File: config.mk
export PLATFORM = asap7
export DESIGN_NAME = cmem_fill
export DESIGN_NICKNAME = d
export VERILOG_FILES = /design/src/rtl/cmem_fill.sv
export SDC_FILE = /design/constraint.sdc
export NUM_CORES = 1
export LEC_CHECK = 0
export BUFFER_PORTS_ARGS = -buffer_cell BUFx4_ASAP7_75t_R
export CAP_MARGIN = 20
export CORE_ASPECT_RATIO = 1.2
export CORE_UTILIZATION = 48
export CORNER = BC
export DETAILED_ROUTE_END_ITERATION = 12
export HOLD_SLACK_MARGIN = 2.0
export PLACE_DENSITY_LB_ADDON = 0.2
export SLEW_MARGIN = 5
export SYNTH_ARGS = -nofsm -noshare
export SYNTH_HDL_FRONTEND = slang
export SYNTH_SLANG_ARGS = --single-unit
File: constraint.sdc
# times in ps, capacitances in fF
create_clock -name clk -period 256 [get_ports clk]
set_clock_uncertainty 15 [all_clocks]
set_input_delay 25.6 -clock clk [delete_from_list [all_inputs] [get_ports clk]]
set_output_delay 25.6 -clock clk [all_outputs]
set_load 5 [all_outputs]
File: src/rtl/cmem_fill.sv
// Line-fill responder for the shared cache's external read bus.
// Assembles a full cache line from sequential 64-bit backing-memory beats,
// returns it to cmem with a one-cycle valid pulse, and turns snooped writes
// from other bus masters into one-cycle invalidations on the cmem port.
module cmem_fill #(
  parameter int unsigned  LINE_W  = 512,
  localparam int unsigned BEATS   = LINE_W / 64,
  localparam int unsigned OFFS    = $clog2(LINE_W / 8),
  localparam int unsigned BLK_LEN = 64 - OFFS
) (
  input  logic               clk,
  input  logic               rst,
  // cmem read request / line return
  input  logic [BLK_LEN-1:0] b_addr_c,
  input  logic               b_rd_c,
  output logic [LINE_W-1:0]  b_rdata_c,
  output logic               b_dv_c,
  // cmem invalidation port
  output logic [BLK_LEN-1:0] b_inv_addr_c,
  output logic               inv,
  // backing-memory beat port
  output logic [63:0]        m_addr,
  output logic               m_rd,
  input  logic [63:0]        m_rdata,
  input  logic               m_dv,
  // snooped writes from other masters
  input  logic [63:0]        s_addr,
  input  logic               s_wr
);

  // Beat counter needs at least one bit even for a single-beat line.
  localparam int unsigned BEAT_W = (BEATS > 1) ? $clog2(BEATS) : 1;
  localparam logic [BEAT_W-1:0] LastBeat = BEAT_W'(BEATS - 1);

  typedef enum logic [1:0] {
    StIdle,
    StFetch,
    StDone,
    StHold
  } state_e;

  state_e             state_q, state_d;
  logic [BLK_LEN-1:0] blk_q, blk_d;
  logic [BEAT_W-1:0]  beat_q, beat_d;
  logic               restart_q, restart_d;
  logic               abort_q, abort_d;
  logic [LINE_W-1:0]  line_q;
  logic               line_we;
  logic               inv_q;
  logic [BLK_LEN-1:0] inv_addr_q;

  logic [BLK_LEN-1:0] snoop_blk;
  logic               snoop_hit;
  logic               last_beat;

  assign snoop_blk = s_addr[63:OFFS];
  // Only a write to the block being filled can stale the beats already captured.
  assign snoop_hit = s_wr && (snoop_blk == blk_q);
  assign last_beat = (beat_q == LastBeat);

  // Next-state, beat bookkeeping and handshake outputs.
  always_comb begin
    state_d   = state_q;
    blk_d     = blk_q;
    beat_d    = beat_q;
    restart_d = restart_q;
    abort_d   = abort_q;
    line_we   = 1'b0;
    m_rd      = 1'b0;
    b_dv_c    = 1'b0;

    case (state_q)
      StIdle: begin
        if (b_rd_c) begin
          blk_d     = b_addr_c;
          beat_d    = '0;
          restart_d = 1'b0;
          abort_d   = 1'b0;
          state_d   = StFetch;
        end
      end

      StFetch: begin
        m_rd = 1'b1;
        // The outstanding beat must still complete, so only remember the drop.
        if (!b_rd_c) begin
          abort_d = 1'b1;
        end
        if (m_dv) begin
          if (abort_q || !b_rd_c) begin
            // Requester gave up: drop the partial line, never signal valid.
            abort_d   = 1'b0;
            restart_d = 1'b0;
            state_d   = StIdle;
          end else begin
            line_we = 1'b1;
            if (restart_q || snoop_hit) begin
              // Data already captured may predate the snooped write: re-read all.
              beat_d    = '0;
              restart_d = 1'b0;
            end else if (last_beat) begin
              state_d = StDone;
            end else begin
              beat_d = beat_q + 1'b1;
            end
          end
        end else if (snoop_hit) begin
          restart_d = 1'b1;
        end
      end

      StDone: begin
        b_dv_c  = 1'b1;
        state_d = StHold;
      end

      StHold: begin
        // A request still held from the delivered fill must not start another.
        if (!b_rd_c) begin
          state_d = StIdle;
        end
      end

      default: begin
        state_d = StIdle;
      end
    endcase
  end

  // Beat address is only driven while fetching so idle/reset reads as zero.
  always_comb begin
    m_addr = '0;
    if (state_q == StFetch) begin
      m_addr = {blk_q, {OFFS{1'b0}}} | (64'(beat_q) << 3);
    end
  end

  // FSM and fill-control state.
  always_ff @(posedge clk) begin
    if (rst) begin
      state_q   <= StIdle;
      blk_q     <= '0;
      beat_q    <= '0;
      restart_q <= 1'b0;
      abort_q   <= 1'b0;
    end else begin
      state_q   <= state_d;
      blk_q     <= blk_d;
      beat_q    <= beat_d;
      restart_q <= restart_d;
      abort_q   <= abort_d;
    end
  end

  // Line assembly: each accepted beat lands in its slot; the line holds between fills.
  always_ff @(posedge clk) begin
    if (rst) begin
      line_q <= '0;
    end else if (line_we) begin
      line_q[beat_q*64 +: 64] <= m_rdata;
    end
  end

  // Snoop-driven invalidation, independent of the fill FSM.
  always_ff @(posedge clk) begin
    if (rst) begin
      inv_q      <= 1'b0;
      inv_addr_q <= '0;
    end else begin
      inv_q <= s_wr;
      if (s_wr) begin
        inv_addr_q <= snoop_blk;
      end
    end
  end

  assign b_rdata_c    = line_q;
  assign inv          = inv_q;
  assign b_inv_addr_c = inv_addr_q;

endmodule

Yosys cells after proc, flatten, opt, wreduce, memory -nomap -nowiden. Index checks and enable logic that the tools add are counted. Widths: inputs -> output; s select.

Input port bits: 191. Flip-flop bits (word level): 636. ROM bits: 0. RAM bits: 0. Logic and storage cells: 68. Output and inout port bits: 637. Memories: 0. Latch bits: 0.

Multipliers: 0. Reduce and logical (&&, ||, !) cells: 11. $lt $le $gt $ge: 0. Multiplexer cells: 30. Bitwise gates (word level): 1. $add $sub $neg: 2. Div/mod/pow operators: 0. Equality and inequality tests: 14. Shifts and indexed selects: 2.

Operators with widths (number): $bwmux 512 (1); $shift 64x34->512 const A (1); $shiftx 64x34->512 (1); $mux 64 (1); $or 64x6->64 (1); $eq 58x58->1 (1); $neg 9->34 (1); $mux 3 (5); $mux 1 (13); $mux 2 (6); $ne 3x3->1 const B (4); $reduce_and 5->1 (2); $ne 2x2->1 const B (4); $pmux 2 s4 (1); $pmux 3 s2 (1); $eq 2x2->1 const B (2); $ne 4x4->1 const B (1); $pmux 1 s2 (2); $reduce_and 2->1 (2); $reduce_and 4->1 (1); $add 3x1->3 const B (1); $eq 3x3->1 const B (1); $eq 2x1->1 const B (1); $logic_not 2->1 (1); 4 further kinds (5).

Depth between registers and ports, before layout. Gate-level depths: netlist (run 1).

Depth in word-level cells: 7. Depth in mapped cells: 10.

Worst setup path before layout (run 1). OpenSTA, ideal clock, no wires.

Kind: register to register. Start: reg state_q[0]. End: reg line_q[122] (netlist: b_rdata_c[122]). Setup slack: -0.5 ps. Data arrival time: 226.3 ps. Stages on the path, launching flop included: 11. Path buffers: 3. Path through: DFFHQNx1 -> INVx2 -> NAND2x2 -> OR4x1 -> BUFx3 -> OR2x2 -> OR3x2 -> BUFx12f -> BUFx6f -> NAND2x1 -> OA211x2.

Cells in the longest elaborated chain, start to end: 2.

Ends and longest elaborated chain: start: declaration (line 42) `state_e state_q, state_d;`; start signal: assignment (line 141) `state_q <= StIdle;`; start signal: assignment (line 147) `state_q <= state_d;`; $eq 2x1->1 (line 72) `case (state_q)`; $mux 1 (line 72); end signal: indexed assignment (line 160) `line_q[beat_q*64 +: 64] <= m_rdata;`; end: declaration (line 47) `logic [LINE_W-1:0] line_q;`.

No other way between the ends. A chain may end at the register's enable or synchronous reset.

Worst setup path after layout (run 1).
Start: reg state_q[0]. End: reg line_q[374] (netlist: b_rdata_c[374]).

Same word-level chain as after synthesis.

==> report_table.html, run 1 <==
<table>
<tr><th>Metric</th><th>Value</th></tr>
<tr><th colspan="2">Outcome</th></tr>
<tr><td>Run status</td><td>finished, violations left</td></tr>
<tr><td>Violations in the final reports</td><td>hold timing, setup timing</td></tr>
<tr><th colspan="2">Drt</th></tr>
<tr><td>First-pass detailed-route iteration total</td><td>5</td></tr>
<tr><td>First-iteration detailed-routing DRC count</td><td>1039</td></tr>
<tr><td>Per-cell routed wire length</td><td>2.98 um</td></tr>
<tr><td>Overall routed net length</td><td>14600 um</td></tr>
<tr><td>Total vias in the final route</td><td>36400</td></tr>
<tr><td>Mean number of vias per cell</td><td>7.44</td></tr>
<tr><td>DRC violations left</td><td>0</td></tr>
<tr><td>Final ANT Viol Nets</td><td>0</td></tr>
<tr><th colspan="2">Clock network</th></tr>
<tr><td>CTS Buffer Depth</td><td>3</td></tr>
<tr><td>CTS buffer count</td><td>31</td></tr>
<tr><td>Cell at the root of the clock tree</td><td>BUFx8_ASAP7_75t_R</td></tr>
<tr><td>Total clock sinks</td><td>636</td></tr>
<tr><td>Clock transition at path regs</td><td>22 ps</td></tr>
<tr><td>CTS tree</td><td>built</td></tr>
<tr><td>CTS HTree Levels</td><td>1</td></tr>
<tr><td>Later-pin clock latency in the skew report</td><td>82 ps</td></tr>
<tr><th colspan="2">Synthesis</th></tr>
<tr><td>Share of the yosys chip area belonging to registers</td><td>0.482</td></tr>
<tr><td>Async S/R FF share, synth</td><td>0</td></tr>
<tr><td>Synthesized area</td><td>385 um^2</td></tr>
<tr><td>Total number of yosys warnings</td><td>1</td></tr>
<tr><td>Number of instances in the synthesized netlist</td><td>2960</td></tr>
<tr><td>Mapped Avg Cell Area</td><td>0.130 um^2</td></tr>
<tr><td>Synth cell types</td><td>31</td></tr>
<tr><td>Dominant synthesized flop cell</td><td>DFFHQNx1_ASAP7_75t_R</td></tr>
<tr><td>Register bit total from synthesis</td><td>636</td></tr>
<tr><th colspan="2">Timing</th></tr>
<tr><td>RSZ-0062 raised after global routing</td><td>yes</td></tr>
<tr><td>Total of endpoints with negative setup slack in the final report</td><td>359</td></tr>
<tr><td>Post-route worst hold slack</td><td>-1.33 ps</td></tr>
<tr><td>Slew Viols, Final</td><td>0</td></tr>
<tr><td>Maximum clock frequency</td><td>3.66 GHz</td></tr>
<tr><td>Worst slew pin tran</td><td>222 ps</td></tr>
<tr><td>Final hold vios</td><td>1</td></tr>
<tr><td>Shortest clock period the worst path allows after layout</td><td>273 ps</td></tr>
<tr><td>Worst Slack Setup Final</td><td>-17.0 ps</td></tr>
<tr><td>Share of the cycle needed by the critical path after routing</td><td>1.07</td></tr>
<tr><td>Normalized max-slew margin</td><td>0.308</td></tr>
<tr><th colspan="2">Pwr</th></tr>
<tr><td>Worst vdd rail ir drop</td><td>10600 uV</td></tr>
<tr><td>Power per cell area</td><td>14500 mW/mm^2</td></tr>
<tr><td>Static Leak</td><td>426 nW</td></tr>
<tr><th colspan="2">Worst setup path</th></tr>
<tr><td>Nature of the critical path startpoint</td><td>flop</td></tr>
<tr><td>Required arrival time at the worst endpoint</td><td>307 ps</td></tr>
<tr><td>Arr. time, crit path</td><td>324 ps</td></tr>
<tr><td>Worst Setup Path Type</td><td>flop to flop</td></tr>
<tr><td>Type of destination of the critical path</td><td>flop</td></tr>
<tr><td>Maximum fanout encountered on the critical timing path</td><td>17</td></tr>
<tr><th colspan="2">Hold path</th></tr>
<tr><td>Hold WC Path Type</td><td>input pin to flop</td></tr>
<tr><th colspan="2">Global routing</th></tr>
<tr><td>Largest net degree at the start of global routing</td><td>118</td></tr>
<tr><td>Wire length of the first global-routing pass</td><td>19000 um</td></tr>
<tr><td>Via count of the first global-routing pass</td><td>32300</td></tr>
<tr><td>Total routing usage reported by global routing</td><td>0.166</td></tr>
<tr><td>Global route total overflow</td><td>0</td></tr>
<tr><th colspan="2">Finish</th></tr>
<tr><td>Share of layout cells above drive strength 1</td><td>0.583</td></tr>
<tr><td>Post-route cell area</td><td>570 um^2</td></tr>
<tr><td>Inserted Diodes</td><td>0</td></tr>
<tr><td>Number of nets in the finished design</td><td>4778</td></tr>
<tr><td>Layout-stage area growth over the synthesis result</td><td>48.3%</td></tr>
<tr><th colspan="2">Floorplan</th></tr>
<tr><td>Overall die width</td><td>27.8 um</td></tr>
<tr><td>Row count</td><td>114</td></tr>
<tr><td>Area enclosed by the die boundary</td><td>919 um^2</td></tr>
<tr><td>Initial Util</td><td>0.485</td></tr>
<tr><td>Number of ports placed on the die boundary</td><td>828</td></tr>
<tr><td>Core footprint</td><td>793 um^2</td></tr>
<tr><td>Die height</td><td>33.0 um</td></tr>
<tr><th colspan="2">Place</th></tr>
<tr><td>Post-DP Area</td><td>471 um^2</td></tr>
<tr><td>Port bufs</td><td>818</td></tr>
<tr><td>Detailed-placement wirelength estimate</td><td>8600 um</td></tr>
<tr><td>Gpl congestion</td><td>0.615</td></tr>
<tr><th colspan="2">Run</th></tr>
<tr><td>Count of maximum capacitance violations</td><td>0</td></tr>
</table>
layout make-up:
| type | count | area [um^2] |
|---|---|---|
| fill | 3172 | 222 |
| tie | 3 | 0.131 |
| clock inverter | 11 | 1.04 |
| timing repair buffer | 1812 | 177 |
| sequential | 636 | 185 |
| tap | 286 | 8.34 |
| multi-input combinational | 1460 | 158 |
| inverter | 643 | 28.2 |
| clock buffer | 46 | 13.2 |
worst paths after layout:
kind	end	start	slack, ps	cells past startpoint
worst min-delay path	b_inv_addr_c[3]	s_wr	-1	3
worst max register to register	b_rdata_c[374]	state_q[0]	-17	10
worst max-delay path	b_rdata_c[374]	state_q[0]	-17	10
worst min register to register	b_inv_addr_c[46]	b_inv_addr_c[46]	37	2
power breakdown:
group	leakage, nW	total [W]	internal [W]	switching [W]
registers	104	0.00396	0.00386	0.0000927
logic	307	0.00145	0.000741	0.000706
clock network	13.9	0.00287	0.00150	0.00137
total	426	0.00827	0.00610	0.00216
sequential cells by signal, indices dropped and copies added, names as in the netlist:
register	cells
beat_q	3
b_inv_addr_c	58
b_rdata_c	512
restart_q	1
abort_q	1
blk_q	58
inv	1
state_q	2
cell usage in the layout, fill, tap and decap left out, drive strengths merged, types with 2 or more instances in the layout:
cell	count
AND2	2
AND3	11
AND4	12
AND5	6
AO21	6
AO31	2
AOI211	2
AOI22	10
BUF	1858
DFFHQN	636
INV	654
NAND2	648
NOR2	58
NOR3	2
OA21	12
OA211	629
OA22	6
OR2	7
OR3	10
OR4	4
OR5	2
TIELO	3
XOR2	29
kinds of logic after synthesis:
group,after synthesis,synth area share
and+or+nand+nor,759,0.175
DFF,636,0.482
other,1,0.000114
buffers and inverters,867,0.127
xor gates and xnor gates,29,0.0121
AOI/OAI and AO/OA,668,0.204
timing repair:
action | in CTS | in global routing
setup buffers | 8 | 49
gates resized for setup | 71 | 313
setup endpoints to repair | 395 | 534
gates cloned | 13 | 40
hold buffers | 764 | 0
pin swaps | 14 | 33
hold endpoints to repair | 635 | 0
per-stage QoR:
step	setup TNS (ps)	worst slack, ps	power, W	util	cells
6_report	-2415	-17.0	0.00827	0.719	4897
5_1_grt	-4249	-21.5	0.00837	0.719	4897
4_1_cts	-498	-6.61	0.00807	0.690	4813
3_5_place_dp	-2770	-15.5	0.00505	0.594	3971
3_3_place_gp	-2117	-12.6	0.00504	0.594	3971
2_1_floorplan	0	0.457	0.00467	-	2962
synth_stat cells, types with 7 or more instances:
library cell,number,share of area
BUFx2_ASAP7_75t_R,166,0.031
OR2x2_ASAP7_75t_R,7,0.0016
NAND2x1_ASAP7_75t_R,647,0.15
AOI22x1_ASAP7_75t_R,10,0.0038
OA211x2_ASAP7_75t_R,629,0.19
NOR2x1_ASAP7_75t_R,58,0.013
BUFx3_ASAP7_75t_R,34,0.0077
XOR2x2_ASAP7_75t_R,29,0.012
AND4x1_ASAP7_75t_R,12,0.0032
BUFx12f_ASAP7_75t_R,18,0.012
OA21x2_ASAP7_75t_R,12,0.0032
DFFHQNx1_ASAP7_75t_R,636,0.48
INVx1_ASAP7_75t_R,642,0.073
AND3x1_ASAP7_75t_R,11,0.0025
layer usage:
| layer | wire length (um) | part of all wire | GRT usage |
|---|---|---|---|
| M2 | 4260 | 0.29 | 0.332 |
| M3 | 7000 | 0.48 | 0.341 |
| M4 | 2320 | 0.16 | 0.0782 |
| M5 | 990 | 0.068 | 0.0621 |
| M6 | 26 | 0.0018 | 0.00122 |
| M7 | 21 | 0.0014 | 0 |
worst max-delay path, stage by stage, from the launching register on:
cell and delay, ps:
DFFHQNx2_ASAP7_75t_R 45, INVx2_ASAP7_75t_R 11, NAND2x2_ASAP7_75t_R 11, OR4x1_ASAP7_75t_R 31, BUFx3_ASAP7_75t_R 19, OR4x2_ASAP7_75t_R 39, BUFx3_ASAP7_75t_R 18, BUFx6f_ASAP7_75t_R 16
BUFx12f_ASAP7_75t_R 17, NAND2x1_ASAP7_75t_R 10, OA211x2_ASAP7_75t_R 20
(Power assumes the default switching activity.)
==> inputs of run 2 (changes only) <==
--- a/constraint.sdc
+++ b/constraint.sdc
@@ -5,2 +5,2 @@
 set_output_delay 25.6 -clock clk [all_outputs]
-set_load 5 [all_outputs]
+set_load 10 [all_outputs]
==> run 2 against run 1 <==
  * Clock power hardly changed
  * Largest power group unchanged
  * Critical endpoint is now b_rdata_c[509]
  * Cell area shrank 1.5%
  * Global-route usage up 0.21 points
  * Hold slack improved by 9.8 ps
  * The flow finishes with violations (setup timing)
==> report_table.html, run 2 (same netlist as run 1, synthesis figures left out) <==
<table>
<tr><th>Metric</th><th>Value</th></tr>
<tr><th colspan="2">Global routing</th></tr>
<tr><td>Global route total overflow</td><td>0 (unchanged)</td></tr>
<tr><td>Total routing usage reported by global routing</td><td>0.168 (was 0.166)</td></tr>
<tr><td>Wire length of the first global-routing pass</td><td>19200 um (was 19000 um)</td></tr>
<tr><td>Largest net degree at the start of global routing</td><td>118 (unchanged)</td></tr>
<tr><td>Via count of the first global-routing pass</td><td>32100 (was 32300)</td></tr>
<tr><th colspan="2">Clock network</th></tr>
<tr><td>Later-pin clock latency in the skew report</td><td>83 ps (was 82 ps)</td></tr>
<tr><td>Clock transition at path regs</td><td>27 ps (was 22 ps)</td></tr>
<tr><td>Total clock sinks</td><td>636 (unchanged)</td></tr>
<tr><td>CTS Buffer Depth</td><td>3 (unchanged)</td></tr>
<tr><td>CTS tree</td><td>built (unchanged)</td></tr>
<tr><td>CTS HTree Levels</td><td>1 (unchanged)</td></tr>
<tr><td>CTS buffer count</td><td>31 (unchanged)</td></tr>
<tr><td>Cell at the root of the clock tree</td><td>BUFx8_ASAP7_75t_R (unchanged)</td></tr>
<tr><th colspan="2">Drt</th></tr>
<tr><td>First-iteration detailed-routing DRC count</td><td>917 (was 1039)</td></tr>
<tr><td>First-pass detailed-route iteration total</td><td>4 (was 5)</td></tr>
<tr><td>Mean number of vias per cell</td><td>7.43 (was 7.44)</td></tr>
<tr><td>Total vias in the final route</td><td>36100 (was 36400)</td></tr>
<tr><td>DRC violations left</td><td>0 (unchanged)</td></tr>
<tr><td>Overall routed net length</td><td>14600 um (about the same)</td></tr>
<tr><td>Per-cell routed wire length</td><td>3.00 um (was 2.98 um)</td></tr>
<tr><td>Final ANT Viol Nets</td><td>0 (unchanged)</td></tr>
<tr><th colspan="2">Pwr</th></tr>
<tr><td>Post-route total power</td><td>0.00841 W (was 0.00827 W)</td></tr>
<tr><td>Power per cell area</td><td>15000 mW/mm^2 (was 14500 mW/mm^2)</td></tr>
<tr><td>Static Leak</td><td>410 nW (was 426 nW)</td></tr>
<tr><td>Worst vdd rail ir drop</td><td>10100 uV (was 10600 uV)</td></tr>
<tr><th colspan="2">Timing</th></tr>
<tr><td>Post-route worst hold slack</td><td>8.52 ps (was -1.33 ps)</td></tr>
<tr><td>Worst Slack Setup Final</td><td>-23.0 ps (was -17.0 ps)</td></tr>
<tr><td>RSZ-0062 raised after global routing</td><td>yes (unchanged)</td></tr>
<tr><td>Slew Viols, Final</td><td>0 (unchanged)</td></tr>
<tr><td>Worst slew pin tran</td><td>219 ps (was 222 ps)</td></tr>
<tr><td>Total of endpoints with negative setup slack in the final report</td><td>492 (was 359)</td></tr>
<tr><td>Maximum clock frequency</td><td>3.58 GHz (was 3.66 GHz)</td></tr>
<tr><td>Shortest clock period the worst path allows after layout</td><td>279 ps (was 273 ps)</td></tr>
<tr><td>Normalized max-slew margin</td><td>0.315 (was 0.308)</td></tr>
<tr><td>Share of the cycle needed by the critical path after routing</td><td>1.09 (was 1.07)</td></tr>
<tr><td>Final hold vios</td><td>0 (was 1)</td></tr>
<tr><th colspan="2">Floorplan</th></tr>
<tr><td>Initial Util</td><td>0.485 (unchanged)</td></tr>
<tr><td>Overall die width</td><td>27.8 um (unchanged)</td></tr>
<tr><td>Die height</td><td>33.0 um (unchanged)</td></tr>
<tr><td>Number of ports placed on the die boundary</td><td>828 (unchanged)</td></tr>
<tr><td>Core footprint</td><td>793 um^2 (unchanged)</td></tr>
<tr><td>Area enclosed by the die boundary</td><td>919 um^2 (unchanged)</td></tr>
<tr><td>Row count</td><td>114 (unchanged)</td></tr>
<tr><th colspan="2">Finish</th></tr>
<tr><td>Share of layout cells above drive strength 1</td><td>0.571 (was 0.583)</td></tr>
<tr><td>Most common cell after layout, fill and taps aside</td><td>BUFx4_ASAP7_75t_R (unchanged)</td></tr>
<tr><td>Number of nets in the finished design</td><td>4745 (was 4778)</td></tr>
<tr><td>Inserted Diodes</td><td>0 (unchanged)</td></tr>
<tr><td>Highest-count cells in the layout ignoring fill and taps</td><td>BUFx4_ASAP7_75t_R (770), BUFx2_ASAP7_75t_R (768), INVx1_ASAP7_75t_R (640) (was BUFx4_ASAP7_75t_R (789), BUFx2_ASAP7_75t_R (767), INVx1_ASAP7_75t_R (640))</td></tr>
<tr><td>Fraction of the core area covered by cells at the end of the flow</td><td>0.708 (was 0.719)</td></tr>
<tr><td>Post-route cell area</td><td>562 um^2 (was 570 um^2)</td></tr>
<tr><td>Layout-stage area growth over the synthesis result</td><td>46.1% (was 48.3%)</td></tr>
<tr><td>Max FFs per register</td><td>512 (unchanged)</td></tr>
<tr><td>Number of fill cells</td><td>3290 (was 3172)</td></tr>
<tr><td>Final std cells w/o fill</td><td>4864 (was 4897)</td></tr>
<tr><th colspan="2">Worst setup path</th></tr>
<tr><td>Nature of the critical path startpoint</td><td>flop (unchanged)</td></tr>
<tr><td>Required arrival time at the worst endpoint</td><td>307 ps (about the same)</td></tr>
<tr><td>Maximum fanout encountered on the critical timing path</td><td>15 (was 17)</td></tr>
<tr><td>Type of destination of the critical path</td><td>flop (unchanged)</td></tr>
<tr><td>Arr. time, crit path</td><td>330 ps (was 324 ps)</td></tr>
<tr><td>Worst Setup Path Type</td><td>flop to flop (unchanged)</td></tr>
<tr><th colspan="2">Outcome</th></tr>
<tr><td>Violations in the final reports</td><td>setup timing (was hold timing, setup timing)</td></tr>
<tr><td>Run status</td><td>finished, violations left (unchanged)</td></tr>
<tr><th colspan="2">Place</th></tr>
<tr><td>Port bufs</td><td>818 (unchanged)</td></tr>
<tr><td>Gpl congestion</td><td>0.615 (unchanged)</td></tr>
<tr><td>Detailed-placement wirelength estimate</td><td>8600 um (unchanged)</td></tr>
<tr><td>Number of placed cells counting well taps</td><td>3971 (unchanged)</td></tr>
<tr><td>Post-DP Area</td><td>471 um^2 (unchanged)</td></tr>
<tr><th colspan="2">Run</th></tr>
<tr><td>Count of maximum capacitance violations</td><td>0 (unchanged)</td></tr>
<tr><th colspan="2">Hold path</th></tr>
<tr><td>Hold WC Path Type</td><td>input pin to flop (unchanged)</td></tr>
</table>
[run 2: timing repair]
action	4_1_cts	5_1_grt
pin swaps	6	20
hold buffers	764	0
hold endpoints to repair	635	0
setup buffers	4	28
cloned	4	36
gates resized for setup	163	129
endpoints found under the setup margin	401	545
[run 2: critical path, stage by stage (launching register included)]
cell	delay [ps]
DFFHQNx2_ASAP7_75t_R	46
INVx2_ASAP7_75t_R	12
NAND2x2_ASAP7_75t_R	12
OR4x1_ASAP7_75t_R	33
BUFx3_ASAP7_75t_R	21
OR4x2_ASAP7_75t_R	38
BUFx6f_ASAP7_75t_R	18
BUFx12f_ASAP7_75t_R	19
NAND2x1_ASAP7_75t_R	15
OA211x2_ASAP7_75t_R	23
[run 2: worst paths after layout]
check	from	cells after the start	slack, ps	to
max reg2reg	state_q[0]	9	-23	b_rdata_c[509]
max	state_q[0]	9	-23	b_rdata_c[509]
min	s_wr	3	9	b_inv_addr_c[9]
min reg2reg	b_inv_addr_c[23]	2	37	b_inv_addr_c[23]
[run 2: where the power goes]
| group | switching [W] | total (W) | internal, W |
|---|---|---|---|
| Clock | 0.00137 | 0.00287 | 0.00150 |
| Sequential | 0.0000937 | 0.00396 | 0.00386 |
| Combinational | 0.000848 | 0.00159 | 0.000739 |
[run 2: metrics by stage]
stage / TNS (ps) / setup slack (ps)
3_3_place_gp: -2117 / -12.6
2_1_floorplan: 0 / 0.457
4_1_cts: -82.2 / -6.95
5_1_grt: -6218 / -24.2
3_5_place_dp: -2770 / -15.5
6_report: -3548 / -23.0
[run 2: cell type report]
class	count	area (um^2)	area share
Timing Repair Buffer	1782	171	0.304
Inverter	643	28.2	0.0502
Sequential cell	636	185	0.330
Clock inverter	11	1.04	0.00184
Tie cell	3	0.131	0.000234
Multi-Input combinational cell	1457	155	0.275
Tap cell	286	8.34	0.0148
Clock buffer	46	13.2	0.0234
[run 2: metal layers]
metal | global-route usage | wire, um | vias to the layer above
M7 | 0.00213 | 28 | -
M6 | 0.00224 | 50 | 12
M5 | 0.0664 | 1070 | 28
M4 | 0.0727 | 2240 | 825
M3 | 0.345 | 6950 | 3689
M2 | 0.337 | 4250 | 19000
M1 | - | - | 12600
==> inputs of run 3 (changes only) <==
--- a/config.mk
+++ b/config.mk
@@ -19 +19,2 @@
 export SYNTH_SLANG_ARGS = --single-unit
+export TNS_END_PERCENT = 1
==> constraint.sdc (replaced) <==
# times in ps, capacitances in fF
create_clock -name clk -period 256 [get_ports clk]
set_clock_uncertainty 15 [all_clocks]
set_input_delay 51.2 -clock clk [delete_from_list [all_inputs] [get_ports clk]]
set_output_delay 51.2 -clock clk [all_outputs]
set_load 10 [all_outputs]
==> run 3 against run 2 <==
  * The flow still finishes with violations (setup timing)
  * Die area unchanged
  * Fmax down 3.2%
  * Utilization down 5.1 points
  * Count of clock-buffer cells in the layout unchanged
==> report_table.html, run 3 (same netlist as run 1, synthesis figures left out) <==
<table>
<tr><th>Metric</th><th>Value</th></tr>
<tr><th colspan="2">Timing</th></tr>
<tr><td>Total of endpoints with negative setup slack in the final report</td><td>236 (was 492)</td></tr>
<tr><td>Shortest clock period the worst path allows after layout</td><td>288 ps (was 279 ps)</td></tr>
<tr><td>Worst slew pin tran</td><td>238 ps (was 219 ps)</td></tr>
<tr><td>Normalized max-slew margin</td><td>0.256 (was 0.315)</td></tr>
<tr><td>Final hold vios</td><td>0 (unchanged)</td></tr>
<tr><td>Slew Viols, Final</td><td>0 (unchanged)</td></tr>
<tr><td>Share of the cycle needed by the critical path after routing</td><td>1.13 (was 1.09)</td></tr>
<tr><td>RSZ-0062 raised after global routing</td><td>yes (unchanged)</td></tr>
<tr><td>Maximum clock frequency</td><td>3.47 GHz (was 3.58 GHz)</td></tr>
<tr><td>Worst Slack Setup Final</td><td>-32.2 ps (was -23.0 ps)</td></tr>
<tr><th colspan="2">Floorplan</th></tr>
<tr><td>Die height</td><td>33.0 um (unchanged)</td></tr>
<tr><td>Overall die width</td><td>27.8 um (unchanged)</td></tr>
<tr><td>Number of ports placed on the die boundary</td><td>828 (unchanged)</td></tr>
<tr><td>Core footprint</td><td>793 um^2 (unchanged)</td></tr>
<tr><td>Area enclosed by the die boundary</td><td>919 um^2 (unchanged)</td></tr>
<tr><td>Initial Util</td><td>0.485 (unchanged)</td></tr>
<tr><td>Row count</td><td>114 (unchanged)</td></tr>
<tr><th colspan="2">Finish</th></tr>
<tr><td>Inserted Diodes</td><td>0 (unchanged)</td></tr>
<tr><td>Highest-count cells in the layout ignoring fill and taps</td><td>BUFx4_ASAP7_75t_R (762), NAND2x1_ASAP7_75t_R (645), INVx1_ASAP7_75t_R (640) (was BUFx4_ASAP7_75t_R (770), BUFx2_ASAP7_75t_R (768), INVx1_ASAP7_75t_R (640))</td></tr>
<tr><td>Multi-input combinational cell area</td><td>152 um^2 (was 155 um^2)</td></tr>
<tr><td>Number of fill cells</td><td>3758 (was 3290)</td></tr>
<tr><td>Layout-stage area growth over the synthesis result</td><td>35.5% (was 46.1%)</td></tr>
<tr><td>Most common cell after layout, fill and taps aside</td><td>BUFx4_ASAP7_75t_R (unchanged)</td></tr>
<tr><td>Sequential cell area in the final layout</td><td>185 um^2 (unchanged)</td></tr>
<tr><td>Number of nets in the finished design</td><td>4307 (was 4745)</td></tr>
<tr><td>Post-route cell area</td><td>521 um^2 (was 562 um^2)</td></tr>
<tr><td>Max FFs per register</td><td>512 (unchanged)</td></tr>
<tr><td>Share of layout cells above drive strength 1</td><td>0.513 (was 0.571)</td></tr>
<tr><th colspan="2">Pwr</th></tr>
<tr><td>Power per cell area</td><td>15500 mW/mm^2 (was 15000 mW/mm^2)</td></tr>
<tr><td>Static Leak</td><td>369 nW (was 410 nW)</td></tr>
<tr><td>Worst vdd rail ir drop</td><td>7430 uV (was 10100 uV)</td></tr>
<tr><td>Post-route total power</td><td>0.00806 W (was 0.00841 W)</td></tr>
<tr><th colspan="2">Drt</th></tr>
<tr><td>Per-cell routed wire length</td><td>2.69 um (was 3.00 um)</td></tr>
<tr><td>M3 layer wire length in the routed design</td><td>5650 um (was 6950 um)</td></tr>
<tr><td>Top layer reached by signal wires</td><td>M6 (was M7)</td></tr>
<tr><td>WL M2</td><td>3890 um (was 4250 um)</td></tr>
<tr><td>M4 Wirelength</td><td>1730 um (was 2240 um)</td></tr>
<tr><td>Overall routed net length</td><td>11900 um (was 14600 um)</td></tr>
<tr><td>First-pass detailed-route iteration total</td><td>5 (was 4)</td></tr>
<tr><td>Mean number of vias per cell</td><td>7.19 (was 7.43)</td></tr>
<tr><td>Final ANT Viol Nets</td><td>0 (unchanged)</td></tr>
<tr><td>First-iteration detailed-routing DRC count</td><td>714 (was 917)</td></tr>
<tr><td>DRC violations left</td><td>0 (unchanged)</td></tr>
<tr><td>Total vias in the final route</td><td>31800 (was 36100)</td></tr>
<tr><th colspan="2">Clock network</th></tr>
<tr><td>Clock transition at path regs</td><td>21 ps (was 27 ps)</td></tr>
<tr><td>CTS buffer count</td><td>31 (unchanged)</td></tr>
<tr><td>Later-pin clock latency in the skew report</td><td>81 ps (was 83 ps)</td></tr>
<tr><td>Total clock sinks</td><td>636 (unchanged)</td></tr>
<tr><td>CTS HTree Levels</td><td>1 (unchanged)</td></tr>
<tr><td>Cell at the root of the clock tree</td><td>BUFx8_ASAP7_75t_R (unchanged)</td></tr>
<tr><td>CTS tree</td><td>built (unchanged)</td></tr>
<tr><td>CTS Buffer Depth</td><td>3 (unchanged)</td></tr>
<tr><th colspan="2">Worst setup path</th></tr>
<tr><td>Worst setup slack for register-to-register paths</td><td>-13 ps (was -23 ps)</td></tr>
<tr><td>Worst path buffer plus inverter count</td><td>4 (unchanged)</td></tr>
<tr><td>Type of destination of the critical path</td><td>primary output (was flop)</td></tr>
<tr><td>Number of gates on the worst path with buffers counted</td><td>6 (was 9)</td></tr>
<tr><td>Maximum fanout encountered on the critical timing path</td><td>12 (was 15)</td></tr>
<tr><td>Nature of the critical path startpoint</td><td>flop (unchanged)</td></tr>
<tr><td>Setup crit start</td><td>state_q[0] (unchanged)</td></tr>
<tr><td>Slowest stage delay, CP</td><td>44 ps (was 46 ps)</td></tr>
<tr><td>Number of cells traversed by the worst register-to-register path</td><td>8 (was 9)</td></tr>
<tr><td>Most common cell type on the critical path</td><td>BUFx6f_ASAP7_75t_R</td></tr>
<tr><td>Required arrival time at the worst endpoint</td><td>190 ps (was 307 ps)</td></tr>
<tr><td>Worst r2r src</td><td>state_q[0] (unchanged)</td></tr>
<tr><td>Crit path capture</td><td>m_addr[24] (was b_rdata_c[509])</td></tr>
<tr><td>Worst Setup Path Type</td><td>flop to primary output (was flop to flop)</td></tr>
<tr><td>Critical path cell sequence</td><td>INVx2, NAND2x2, BUFx6f, BUFx12f, NOR2x1, BUFx6f (was INVx2, NAND2x2, OR4x1, BUFx3, OR4x2, BUFx6f, BUFx12f, NAND2x1, OA211x2)</td></tr>
<tr><td>Kind of cell with the highest combined delay on the critical path</td><td>buffers and inverters (was simple AND/OR/NAND/NOR gates)</td></tr>
<tr><td>Cell with the largest stage delay on the worst path</td><td>DFFHQNx2_ASAP7_75t_R (unchanged)</td></tr>
<tr><td>Arr. time, crit path</td><td>222 ps (was 330 ps)</td></tr>
<tr><td>R2R Path End</td><td>b_rdata_c[104] (was b_rdata_c[509])</td></tr>
<tr><th colspan="2">Global routing</th></tr>
<tr><td>Global route total overflow</td><td>0 (unchanged)</td></tr>
<tr><td>Total routing usage reported by global routing</td><td>0.149 (was 0.168)</td></tr>
<tr><td>Largest net degree at the start of global routing</td><td>146 (was 118)</td></tr>
<tr><td>Wire length of the first global-routing pass</td><td>17100 um (was 19200 um)</td></tr>
<tr><td>Via count of the first global-routing pass</td><td>29200 (was 32100)</td></tr>
<tr><th colspan="2">Place</th></tr>
<tr><td>Gpl congestion</td><td>0.615 (about the same)</td></tr>
<tr><td>Detailed-placement wirelength estimate</td><td>8570 um (was 8600 um)</td></tr>
<tr><td>Port bufs</td><td>818 (unchanged)</td></tr>
<tr><td>Post-DP Area</td><td>473 um^2 (was 471 um^2)</td></tr>
<tr><th colspan="2">Outcome</th></tr>
<tr><td>Violations in the final reports</td><td>setup timing (unchanged)</td></tr>
<tr><td>Run status</td><td>finished, violations left (unchanged)</td></tr>
<tr><th colspan="2">Run</th></tr>
<tr><td>Count of maximum capacitance violations</td><td>0 (unchanged)</td></tr>
<tr><th colspan="2">Hold path</th></tr>
<tr><td>Hold WC Path Type</td><td>input pin to flop (unchanged)</td></tr>
</table>
## run 3: cell count changes in the layout (fill, tap and decap cells not counted), sizes merged
cell	previous run	this run
INV	654	652
CKINVDC	0	1
BUF	1828	1391
OR3	7	6
## run 3: what timing repair did
| action | in CTS | in global routing |
|---|---|---|
| hold buffers | 367 | 6 |
| cloned | 6 | 0 |
| endpoints found under the setup margin | 63 | 468 |
| resized for setup | 164 | 17 |
| pin swaps | 2 | 7 |
| hold endpoints to repair | 626 | 6 |
| setup buffers | 2 | 0 |
## run 3: routing by layer
metal  global-route usage  up-vias
M2                  0.313    17000
M5                 0.0447        4
M7                      0        -
M3                  0.302     2547
M4                 0.0675      520
M6                      0        0
M1                      -    11700
## run 3: cell type report
type,instances,area share
multi-input cells,1456,0.291
clock inverters,10,0.00232
flip-flops and latches,636,0.356
repair buffers,1345,0.256
inverters,643,0.0541
clock buffers,46,0.0239
tie cells,3,0.000252
well taps,286,0.0160
## run 3: worst min-delay path by stage
stage                          start               end  slack, ps  depth (start not counted)
floorplan                 state_q[0]        state_q[0]         38                          2
global placement    b_inv_addr_c[29]  b_inv_addr_c[29]         36                          2
detailed placement  b_inv_addr_c[13]  b_inv_addr_c[13]         36                          2
CTS                     b_addr_c[35]         blk_q[35]          2                          4
global route               s_addr[9]   b_inv_addr_c[3]          2                          5
finish                  b_addr_c[28]         blk_q[28]          5                          4
## run 3: through the flow
step / instances / worst slack, ps / utilization / hold slack (ps) / TNS (ps)
finish: 4425 / -32.2 / 0.657 / 4.56 / -2487
global route: 4425 / -40.3 / 0.657 / 2.09 / -4237
CTS: 4419 / -33.6 / 0.655 / 2.02 / -1911
detailed placement: 3988 / -22.9 / 0.597 / 35.9 / -7364
global placement: 3988 / -22.9 / 0.597 / 36.2 / -6549
floorplan: 2962 / 0.457 / - / 38.2 / 0
## run 3: worst reg2reg max path, stage by stage, from the launching register on
cell	delay, ps
DFFHQNx2_ASAP7_75t_R	45
INVx2_ASAP7_75t_R	11
NAND2x2_ASAP7_75t_R	11
OR4x1_ASAP7_75t_R	31
OR2x2_ASAP7_75t_R	20
OR3x4_ASAP7_75t_R	45
BUFx6f_ASAP7_75t_R	33
NAND2x1_ASAP7_75t_R	23
OA211x2_ASAP7_75t_R	21
## run 3: report_power, final
| group | internal [W] | leakage (nW) | switching (W) |
|---|---|---|---|
| logic | 0.000621 | 252 | 0.000742 |
| clock network | 0.00140 | 13.1 | 0.00134 |
| registers | 0.00386 | 104 | 0.0000801 |
| total | 0.00589 | 369 | 0.00216 |
